**src/rtl/pipe_pkg.sv**
```systemverilog
// Shared types and helpers for the generic pipeline stage chain.
// Counter width, bubble/flush zero payload and the effective-hold evaluation.
package pipe_pkg;

  localparam int unsigned PIPE_CNT_W     = 32;
  localparam int unsigned PIPE_MAX_DEPTH = 32;
  localparam int unsigned PIPE_MAX_W     = 1024;

  localparam logic [PIPE_MAX_W-1:0] PIPE_ZERO = '0;

  // Stall ripples from the last stage upward; with collapse an empty stage breaks it.
  // Bits above the real depth are zero-extended inputs, so they never hold.
  function automatic logic [PIPE_MAX_DEPTH-1:0] pipe_hold_eff(
    input logic [PIPE_MAX_DEPTH-1:0] hold,
    input logic [PIPE_MAX_DEPTH-1:0] valid,
    input logic                      collapse
  );
    logic [PIPE_MAX_DEPTH:0] h;
    h = '0;
    for (int i = int'(PIPE_MAX_DEPTH) - 1; i >= 0; i--) begin
      h[i] = (hold[i] | h[i+1]) & (valid[i] | ~collapse);
    end
    return h[PIPE_MAX_DEPTH-1:0];
  endfunction

endpackage

```
**src/rtl/pipe_stage_chain_reg.sv**
```systemverilog
// One pipeline stage register: flush, hold, bubble or load, in that priority.
module pipe_stage_reg
  import pipe_pkg::*;
#(
  parameter int unsigned W = 32
) (
  input  logic         CLK,
  input  logic         RST,
  input  logic         flush,
  input  logic         hold,
  input  logic         up_held,
  input  logic         load_valid,
  input  logic [W-1:0] load_data,
  output logic         valid,
  output logic [W-1:0] data
);

  always_ff @(posedge CLK or posedge RST) begin
    if (RST) begin
      valid <= 1'b0;
      data  <= W'(PIPE_ZERO);
    end else if (flush) begin
      valid <= 1'b0;
      data  <= W'(PIPE_ZERO);
    end else if (hold) begin
      valid <= valid;
      data  <= data;
    end else if (up_held) begin
      valid <= 1'b0;
      data  <= W'(PIPE_ZERO);
    end else begin
      valid <= load_valid;
      data  <= load_valid ? load_data : W'(PIPE_ZERO);
    end
  end

endmodule

```
**src/rtl/pipe_stage_chain.sv**
```systemverilog
// DEPTH-stage pipeline register chain with per-stage hold/flush and stall propagation.
// Define PIPE_STAGE_CHAIN_PERF_EN to build the bubble/flush saturating counters.
module pipe_stage_chain
  import pipe_pkg::*;
#(
  parameter int unsigned W        = 32,
  parameter int unsigned DEPTH    = 4,
  parameter bit          COLLAPSE = 1'b0
) (
  input  logic                  CLK,
  input  logic                  RST,
  input  logic [W-1:0]          IN_DATA,
  input  logic                  IN_VALID,
  output logic                  IN_READY,
  input  logic [DEPTH-1:0]      HOLD,
  input  logic [DEPTH-1:0]      FLUSH,
  output logic [DEPTH*W-1:0]    STAGE_DATA,
  output logic [DEPTH-1:0]      STAGE_VALID,
  output logic [DEPTH-1:0]      HOLD_EFF,
  output logic [PIPE_CNT_W-1:0] BUBBLE_CNT,
  output logic [PIPE_CNT_W-1:0] FLUSH_CNT
);

  logic [DEPTH-1:0] hold_eff;
  logic [W-1:0]     stage_data [DEPTH];

  // DEPTH must not exceed PIPE_MAX_DEPTH.
  assign hold_eff = DEPTH'(pipe_hold_eff(PIPE_MAX_DEPTH'(HOLD), PIPE_MAX_DEPTH'(STAGE_VALID), COLLAPSE));
  assign HOLD_EFF = hold_eff;
  assign IN_READY = ~hold_eff[0];

  for (genvar i = 0; i < DEPTH; i++) begin : g_stage
    logic         up_held;
    logic         ld_valid;
    logic [W-1:0] ld_data;

    if (i == 0) begin : g_head
      assign up_held  = 1'b0;
      assign ld_valid = IN_VALID;
      assign ld_data  = IN_DATA;
    end else begin : g_body
      assign up_held  = hold_eff[i-1];
      assign ld_valid = STAGE_VALID[i-1];
      assign ld_data  = stage_data[i-1];
    end

    pipe_stage_reg #(.W(W)) u_reg (
      .CLK        (CLK),
      .RST        (RST),
      .flush      (FLUSH[i]),
      .hold       (hold_eff[i]),
      .up_held    (up_held),
      .load_valid (ld_valid),
      .load_data  (ld_data),
      .valid      (STAGE_VALID[i]),
      .data       (stage_data[i])
    );

    assign STAGE_DATA[i*W +: W] = stage_data[i];
  end

`ifdef PIPE_STAGE_CHAIN_PERF_EN
  logic [DEPTH-1:0]      bubble_vec;
  logic                  bubble_any;
  logic                  flush_hit;
  logic [PIPE_CNT_W-1:0] bubble_cnt;
  logic [PIPE_CNT_W-1:0] flush_cnt;

  // A stage bubbles when it moves while its upstream neighbour is held.
  assign bubble_vec = ~FLUSH & ~hold_eff & {hold_eff[DEPTH-2:0], 1'b0};
  assign bubble_any = |bubble_vec;
  assign flush_hit  = |(FLUSH & STAGE_VALID);

  always_ff @(posedge CLK or posedge RST) begin
    if (RST) begin
      bubble_cnt <= '0;
      flush_cnt  <= '0;
    end else begin
      if (bubble_any && (bubble_cnt != '1)) bubble_cnt <= bubble_cnt + PIPE_CNT_W'(1);
      if (flush_hit && (flush_cnt != '1))   flush_cnt  <= flush_cnt + PIPE_CNT_W'(1);
    end
  end

  assign BUBBLE_CNT = bubble_cnt;
  assign FLUSH_CNT  = flush_cnt;
`else
  assign BUBBLE_CNT = '0;
  assign FLUSH_CNT  = '0;
`endif

endmodule

```
**config.mk**
```make
export PLATFORM = ihp-sg13g2
export DESIGN_NAME = pipe_stage_chain
export DESIGN_NICKNAME = d
export VERILOG_FILES = /design/src/rtl/pipe_pkg.sv /design/src/rtl/pipe_stage_chain_reg.sv /design/src/rtl/pipe_stage_chain.sv
export SDC_FILE = /design/constraint.sdc
export NUM_CORES = 1
export LEC_CHECK = 0
export BUFFER_PORTS_ARGS = -buffer_cell sg13g2_buf_4
export CAP_MARGIN = 5
export CORE_MARGIN = 24
export CORE_UTILIZATION = 55
export DETAILED_ROUTE_END_ITERATION = 10
export HOLD_SLACK_MARGIN = 0.05
export PLACE_DENSITY_LB_ADDON = 0.3
export SYNTH_ARGS = -nofsm -noshare
export SYNTH_HDL_FRONTEND = slang
export SYNTH_HIERARCHICAL = 1
export SYNTH_SLANG_ARGS = --single-unit
```
**constraint.sdc**
```tcl
create_clock -name CLK -period 2 [get_ports CLK]
set_input_delay 0 -clock CLK [delete_from_list [all_inputs] [get_ports CLK]]
set_output_delay 0 -clock CLK [all_outputs]
set_load 0.01 [all_outputs]
```
==> metrics.log, run 1 <==
[metrics] fillcell total: 842
[metrics] CTS clk-pin slew, worst paths: approximately 20 ps
[metrics] Final Total Pwr: approximately 7.2 mW
[metrics] vias: 5533
[metrics] max-fanout violation count: 1
[metrics] detailed-route vias per instance: 5.65
[metrics] outcome: finished, violations left
[metrics] wire length of the first global-routing pass: around 42000 µm
[metrics] area of combinational cells with multiple inputs: about 0.0037 mm²
[metrics] Worst IR Drop VDD: 7.74 mV
[metrics] setup repair after global routing missed its margin: false
[metrics] highest clock rate: 629 MHz
[metrics] Setup Skew: 8.32 ps
[metrics] max capacitance violation total: 0
[metrics] final net count: roughly 1000
[metrics] cell count after synthesis: 672
[metrics] peak fanout along the critical path: 8
[metrics] post-synthesis instance area: 0.0121 mm²
[metrics] post-synthesis sequential area ratio: a little over half
[metrics] worst setup path start: HOLD[2]
[metrics] total power per unit cell area: 442 mW/mm²
[metrics] failing checks: fanout limit
[metrics] antenna violations before repair: 0
[metrics] cell at the root of the clock tree: sg13g2_buf_8
[metrics] P&R area growth vs syn: 34.2%
[metrics] crit path time final: 1590 ps
[metrics] Worst Tran Pin Value: 324 ps
[metrics] count of synthesis-stage warnings from yosys: 7
[metrics] portion of the clock cycle consumed by the worst path in the final layout: between 70% and 80%
[metrics] Worst Hold Slack: approximately 120 ps
[metrics] Core ar.: 0.0212 mm²
[metrics] number of register bits inferred by synthesis: between 100 and 150
[metrics] final global-route overflow total: 0
[metrics] slack of the worst reg-to-reg path: 930 ps
[metrics] final weighted congestion of routability-driven global placement: slightly below 0.6
[metrics] antenna diode count: 0
[metrics] CTS tree: built
[metrics] per-cell routed wire length: between 20 and 30 µm
[metrics] critical path capture point type: flop
[metrics] worst setup path endpoint: g_stage[0].u_reg/data[22]
[metrics] HPWL after DPL: 22000 µm
[metrics] die extent in y: ~200 µm
[metrics] placed cell count: 883
[metrics] Worst R2R Path Depth: 5
[metrics] worst flop-to-flop path startpoint: g_stage[2].u_reg/valid
[metrics] clock buffers created by TritonCTS: 49
[metrics] worst reg2reg endpoint: g_stage[3].u_reg/data[29]
[metrics] post-route setup TNS: 0 ps
[metrics] final hold viol count: 0
[metrics] Routed Antenna Nets: 0
[metrics] total leakage power: 472 nW
[metrics] via count of the first global-routing pass: roughly 5600
[metrics] initial core utilization: 56.9%
[metrics] type of element launching the critical path: input port
[metrics] data arrival time of the critical path: 1830 ps
[metrics] TAP cells: 0
[metrics] boundary pin count: ~240
[metrics] Tightest Hold Check Type: in -> reg
[metrics] clock sink count: between 100 and 150
[metrics] largest net degree at the start of global routing: 17
[metrics] relative slew slack: ~87%
[metrics] number of library cell types mapped by synthesis: 18
[metrics] H-tree lvl count: 5
[metrics] Cell Rows: 38
[metrics] drt initial violations: approximately 330
[metrics] dominant register cell in the synthesized netlist: sg13g2_dfrbpq_1
[metrics] # setup viols final: 0
[metrics] GR Util All Layers: under 10%
[metrics] Avg Synthesized Cell Area: 18.0 µm²
[metrics] later-pin clock latency in the skew report: 360 ps
[metrics] DRC violation count after routing: 0
[metrics] post-route insts no fill: just under 1000
[metrics] proportion of layout cells with a drive suffix above 1: a little under a quarter
[metrics] Storage cell area: 0.00647 mm²
[metrics] worst endpoint required time: 2240 ps
[metrics] buffers added on ports: 179
[metrics] die footprint: 0.0385 mm²
[metrics] overall routed net length: 28100 µm
[metrics] count of pins over their slew limit: 0
[metrics] DR pass1 iterations: 5
[metrics] die extent in x: 196 µm
[metrics] classification of the worst setup path: in -> reg
[metrics] number of buffers on the longest clock path: 3
[worst max-delay path: stages]
cell,delay (ps)
sg13g2_dlygate4sd3_1,380
sg13g2_buf_4,90
sg13g2_or4_1,320
sg13g2_buf_1,170
sg13g2_buf_1,160
sg13g2_buf_1,140
sg13g2_nor2b_1,70
sg13g2_a22oi_1,60
sg13g2_dlygate4sd3_1,390
sg13g2_nor2_1,50
[repair_timing]
item / 4_1_cts / 5_1_grt
hold buffers: 44 / 0
endpoints found under the hold margin: 92 / 0
setup buffers: 0 / 0
resized for setup: 0 / 0
[worst min-delay path by stage]
stage	endpoint	from	slack, ps	depth (start not counted)
2_1_floorplan	IN_READY	HOLD[1]	40	1
3_3_place_gp	g_stage[2].u_reg/data[9]	FLUSH[2]	140	2
3_5_place_dp	g_stage[2].u_reg/data[9]	FLUSH[2]	150	2
4_1_cts	g_stage[0].u_reg/data[14]	HOLD[0]	120	4
5_1_grt	g_stage[2].u_reg/data[9]	FLUSH[2]	130	3
6_report	g_stage[0].u_reg/data[12]	HOLD[0]	120	4
[metal layers]
layer / vias to the layer above / wire (µm) / GRT usage, %
Metal1: 2855 / - / -
Metal2: 2545 / 14900 / 24.4
Metal4: 5 / 775 / 0.126
Metal3: 128 / 12500 / 15.3
Metal5: - / 29 / 0
[synth_stat cells, types with 12 or more instances]
| cell type | n | area [µm²] |
|---|---|---|
| sg13g2_buf_16 | 12 | 544 |
| sg13g2_nor2b_1 | 128 | 1160 |
| sg13g2_nor2_1 | 128 | 929 |
| sg13g2_buf_8 | 28 | 660 |
| sg13g2_buf_1 | 87 | 631 |
| sg13g2_a22oi_1 | 128 | 1390 |
| sg13g2_dfrbpq_1 | 132 | 6470 |
[metrics by stage]
| stage | utilization [%] | instance area (µm²) | worst slack [ps] |
|---|---|---|---|
| 6_report | 76.3 | 16200 | 409 |
| 5_1_grt | 76.3 | 16200 | 356 |
| 4_1_cts | 76.3 | 16200 | 421 |
| 3_5_place_dp | 65.8 | 14000 | 696 |
| 3_3_place_gp | 65.8 | 14000 | 825 |
| 2_1_floorplan | - | 12500 | 1220 |
[area by class of cell]
type	instances	share of cell area, %
flip-flops and latches	132	39.9
repair buffers	322	24.9
multi-input cells	404	22.7
clock buffers	49	9.28
tie cells	65	2.91
clock inverters	4	0.134
inverters	4	0.134
[cell usage in the layout (no fill, tap or decap), drive strengths merged, types with 4 or more instances in the layout]
cell | Yosys | final
dlygate4sd3 | 0 | 44
tielo | 1 | 65
a21oi | 4 | 4
nor2b | 132 | 132
nor2 | 128 | 128
nand2 | 4 | 4
dfrbpq | 132 | 132
a22oi | 128 | 128
buf | 131 | 327
nand2b | 4 | 4
inv | 4 | 8
[registers in the layout (all words and copies together), names as in the netlist]
signal / count
g_stage.u_reg/data: 128
g_stage.u_reg/valid: 4
[logic make-up (layout without fill, tap and decap cells)]
logic type | Yosys count | in the layout | share of synthesized area [%]
other | 1 | 65 | 0.0601
AO/OA/AOI/OAI | 132 | 132 | 11.8
buffers and inverters | 135 | 379 | 15.9
flip-flops | 132 | 132 | 53.6
AND/OR/NAND/NOR | 272 | 272 | 18.7
[power by group]
part	internal, mW	switching [mW]
Clock	2.37	0.919
Sequential	3.58	0.00246
Combinational	0.132	0.159
No activity file was read; power rests on OpenSTA's default activity.
==> run 2: changes to the inputs <==
CORE_UTILIZATION = 47   (was 55)
clock period = 1.4 ns   (was 2 ns; I/O delays follow)
==> run 2 against run 1 <==
  * The flow still finishes with violations (fanout limit)
  * Hold slack better by 38 ps
  * Sequential share of layout area about the same
  * Worst setup slack worse by 310 ps
  * Critical path depth is 1 lower
  * Design area about the same
  * Clock skew increased by 6.6 ps
  * Sequential power rose by 43%
  * Global-route usage fell by 1.1 points
  * Largest power group unchanged
==> metrics.log, run 2 (synthesized netlist as in run 1, its figures left out) <==
[metrics] outcome: finished, violations left
[metrics] failing checks: fanout limit
[metrics] Final Total Pwr: 10.3 mW
[metrics] largest net degree at the start of global routing: 17
[metrics] Worst IR Drop VDD: roughly 14 mV
[metrics] number of buffers on the longest clock path: 3
[metrics] peak fanout along the critical path: 8
[metrics] Routed Antenna Nets: 0
[metrics] die extent in y: between 200 and 250 µm
[metrics] H-tree lvl count: 5
[metrics] post-placement setup slack: 196 ps
[metrics] biggest registers after layout: g_stage.u_reg/data: 128 flops, g_stage.u_reg/valid: 4 flops
[metrics] largest stage delay on the critical path: 370 ps
[metrics] Setup Skew: 14.9 ps
[metrics] # setup viols final: 0
[metrics] relative slew slack: 89.8%
[metrics] proportion of layout cells with a drive suffix above 1: 24.7%
[metrics] overall routed net length: about 28000 µm
[metrics] Core ar.: between 0.02 and 0.025 mm²
[metrics] total leakage power: 684 nW
[metrics] Cell Rows: about 40
[metrics] drt initial violations: ~260
[metrics] antenna diode count: 0
[metrics] antenna violations before repair: 0
[metrics] per-cell routed wire length: 29.0 µm
[metrics] final net count: 1020
[metrics] Critical Path Most Common Cell: sg13g2_dlygate4sd3_1
[metrics] portion of the clock cycle consumed by the worst path in the final layout: between 90% and 100%
[metrics] crit path time final: ~1300 ps
[metrics] classification of the worst setup path: in -> reg
[metrics] CTS clk-pin slew, worst paths: 20 ps
[metrics] max capacitance violation total: 0
[metrics] count of pins over their slew limit: 0
[metrics] worst endpoint required time: 1640 ps
[metrics] worst reg2reg endpoint: g_stage[3].u_reg/data[12]
[metrics] Tightest Hold Check Type: in -> reg
[metrics] category of cells accounting for the largest share of critical-path delay: buffers and inverters
[metrics] TAP cells: 0
[metrics] setup repair after global routing missed its margin: false
[metrics] boundary pin count: between 200 and 250
[metrics] wire length of the first global-routing pass: 41700 µm
[metrics] post-route setup TNS: 0 ps
[metrics] number of flip-flops in the largest register: roughly 130
[metrics] max-fanout violation count: 1
[metrics] total power per unit cell area: 634 mW/mm²
[metrics] die extent in x: 208 µm
[metrics] buffer and inverter count on the worst path: 5
[metrics] Top reg by flops: g_stage.u_reg/data
[metrics] worst flop-to-flop path startpoint: g_stage[2].u_reg/valid
[metrics] leading cell type in the layout, fill and taps excluded: sg13g2_buf_4
[metrics] Worst Hold Slack: 155 ps
[metrics] DRC violation count after routing: 0
[metrics] clock sink count: roughly 130
[metrics] critical path capture point type: flop
[metrics] WHS Path Cells: 5
[metrics] final weighted congestion of routability-driven global placement: between 0.5 and 0.6
[metrics] routed length on Metal4: 533 µm
[metrics] P&R area growth vs syn: 34.2%
[metrics] initial core utilization: about half
[metrics] final hold viol count: 0
[metrics] type of element launching the critical path: input port
[metrics] cell at the root of the clock tree: sg13g2_buf_8
[metrics] die footprint: around 0.043 mm²
[metrics] CTS tree: built
[metrics] data arrival time of the critical path: 1540 ps
[metrics] minimum setup slack in the final design: 94.9 ps
[metrics] slack of the worst reg-to-reg path: 370 ps
[metrics] HPWL after DPL: 23100 µm
[metrics] later-pin clock latency in the skew report: about 370 ps
[metrics] Worst Min Path Start: HOLD[0]
[metrics] buffers added on ports: 179
[metrics] DR pass1 iterations: 4
[metrics] routed wl Metal3: between 10000 and 15000 µm
[metrics] final global-route overflow total: 0
[metrics] post-route insts no fill: 979
[metrics] GR Util All Layers: under 10%
[metrics] cell at the slowest stage of the critical path: sg13g2_dlygate4sd3_1
[metrics] top library cells by usage in the layout, fill and taps aside: 179 x sg13g2_buf_4, 132 x sg13g2_dfrbpq_1, 128 x sg13g2_nor2b_1, 128 x sg13g2_a22oi_1, 128 x sg13g2_nor2_1
[metrics] CP cell instances: dlygate4sd3_1 > buf_4 > or4_1 > buf_2 > buf_1 > nor2b_1 > a22oi_1 > nor2_1 > dlygate4sd3_1
[metrics] vias: approximately 5400
[metrics] clock buffers created by TritonCTS: a little under 50
[metrics] DRT Metal2 WL: 15300 µm
[metrics] Worst R2R Path Depth: 5
[metrics] Endpoint, Worst Hold: g_stage[0].u_reg/data[17]
[metrics] highest clock rate: 766 MHz
[metrics] detailed-route vias per instance: 5.54
[metrics] placed cell count: 883
[metrics] via count of the first global-routing pass: roughly 5600
[metrics] Worst Tran Pin Value: 256 ps
run 2: cell count changes in the layout (fill, tap and decap cells not counted):
cell / delta
sg13g2_buf_2: +7
sg13g2_buf_8: +1
sg13g2_dlygate4sd3_1: -3
sg13g2_buf_1: -6
run 2: worst max-delay path by stage:
stage	start	to	slack, ps	depth (start not counted)
final	HOLD[3]	g_stage[0].u_reg/data[24]	90	9
after global routing	HOLD[3]	g_stage[0].u_reg/data[24]	4	9
after CTS	HOLD[3]	g_stage[0].u_reg/data[24]	50	9
after detailed placement	HOLD[3]	g_stage[0].u_reg/data[9]	200	8
after global placement	HOLD[3]	g_stage[0].u_reg/data[8]	270	8
after floorplan	RST	g_stage[0].u_reg/data[0]	620	1
run 2: final cells by class:
| class | count | area (µm²) |
|---|---|---|
| fill | 1166 | 8570 |
| sequential | 132 | 6470 |
| timing repair buffer | 321 | 4030 |
| multi-input combinational | 404 | 3690 |
| clock buffer | 49 | 1500 |
| tie | 65 | 472 |
| clock inverter | 4 | 21.8 |
| inverter | 4 | 21.8 |
run 2: per-stage QoR:
stage | util (%) | area [µm²]
floorplan | - | 12500
global placement | 56.5 | 14000
detailed placement | 56.5 | 14000
CTS | 65.3 | 16200
global route | 65.4 | 16200
finish | 65.4 | 16200
run 2: tightest hold or removal path, delay by kind of cell:
kind	cells	cell delay (ps)
buffers and inverters	2	190
AND/OR/NAND/NOR	2	180
AO/OA/AOI/OAI	1	80
run 2: where the power goes:
group	internal [mW]	switching (mW)
Combinational	0.187	0.225
Clock	3.39	1.35
Sequential	5.12	0.00362
run 2: timing repair:
action,4_1_cts,5_1_grt
endpoints found under the setup margin,0,1
gates resized for setup,0,1
hold buffers,41,0
endpoints found under the hold margin,111,0
setup buffers,0,2
run 2: layer usage:
layer / vias to the layer above / global-route usage, % / part of all wire, %
Metal5: - / 0 / 0
Metal4: 0 / 0.0719 / 1.9
Metal2: 2480 / 21.7 / 54
Metal1: 2850 / - / -
Metal3: 96 / 13.6 / 44
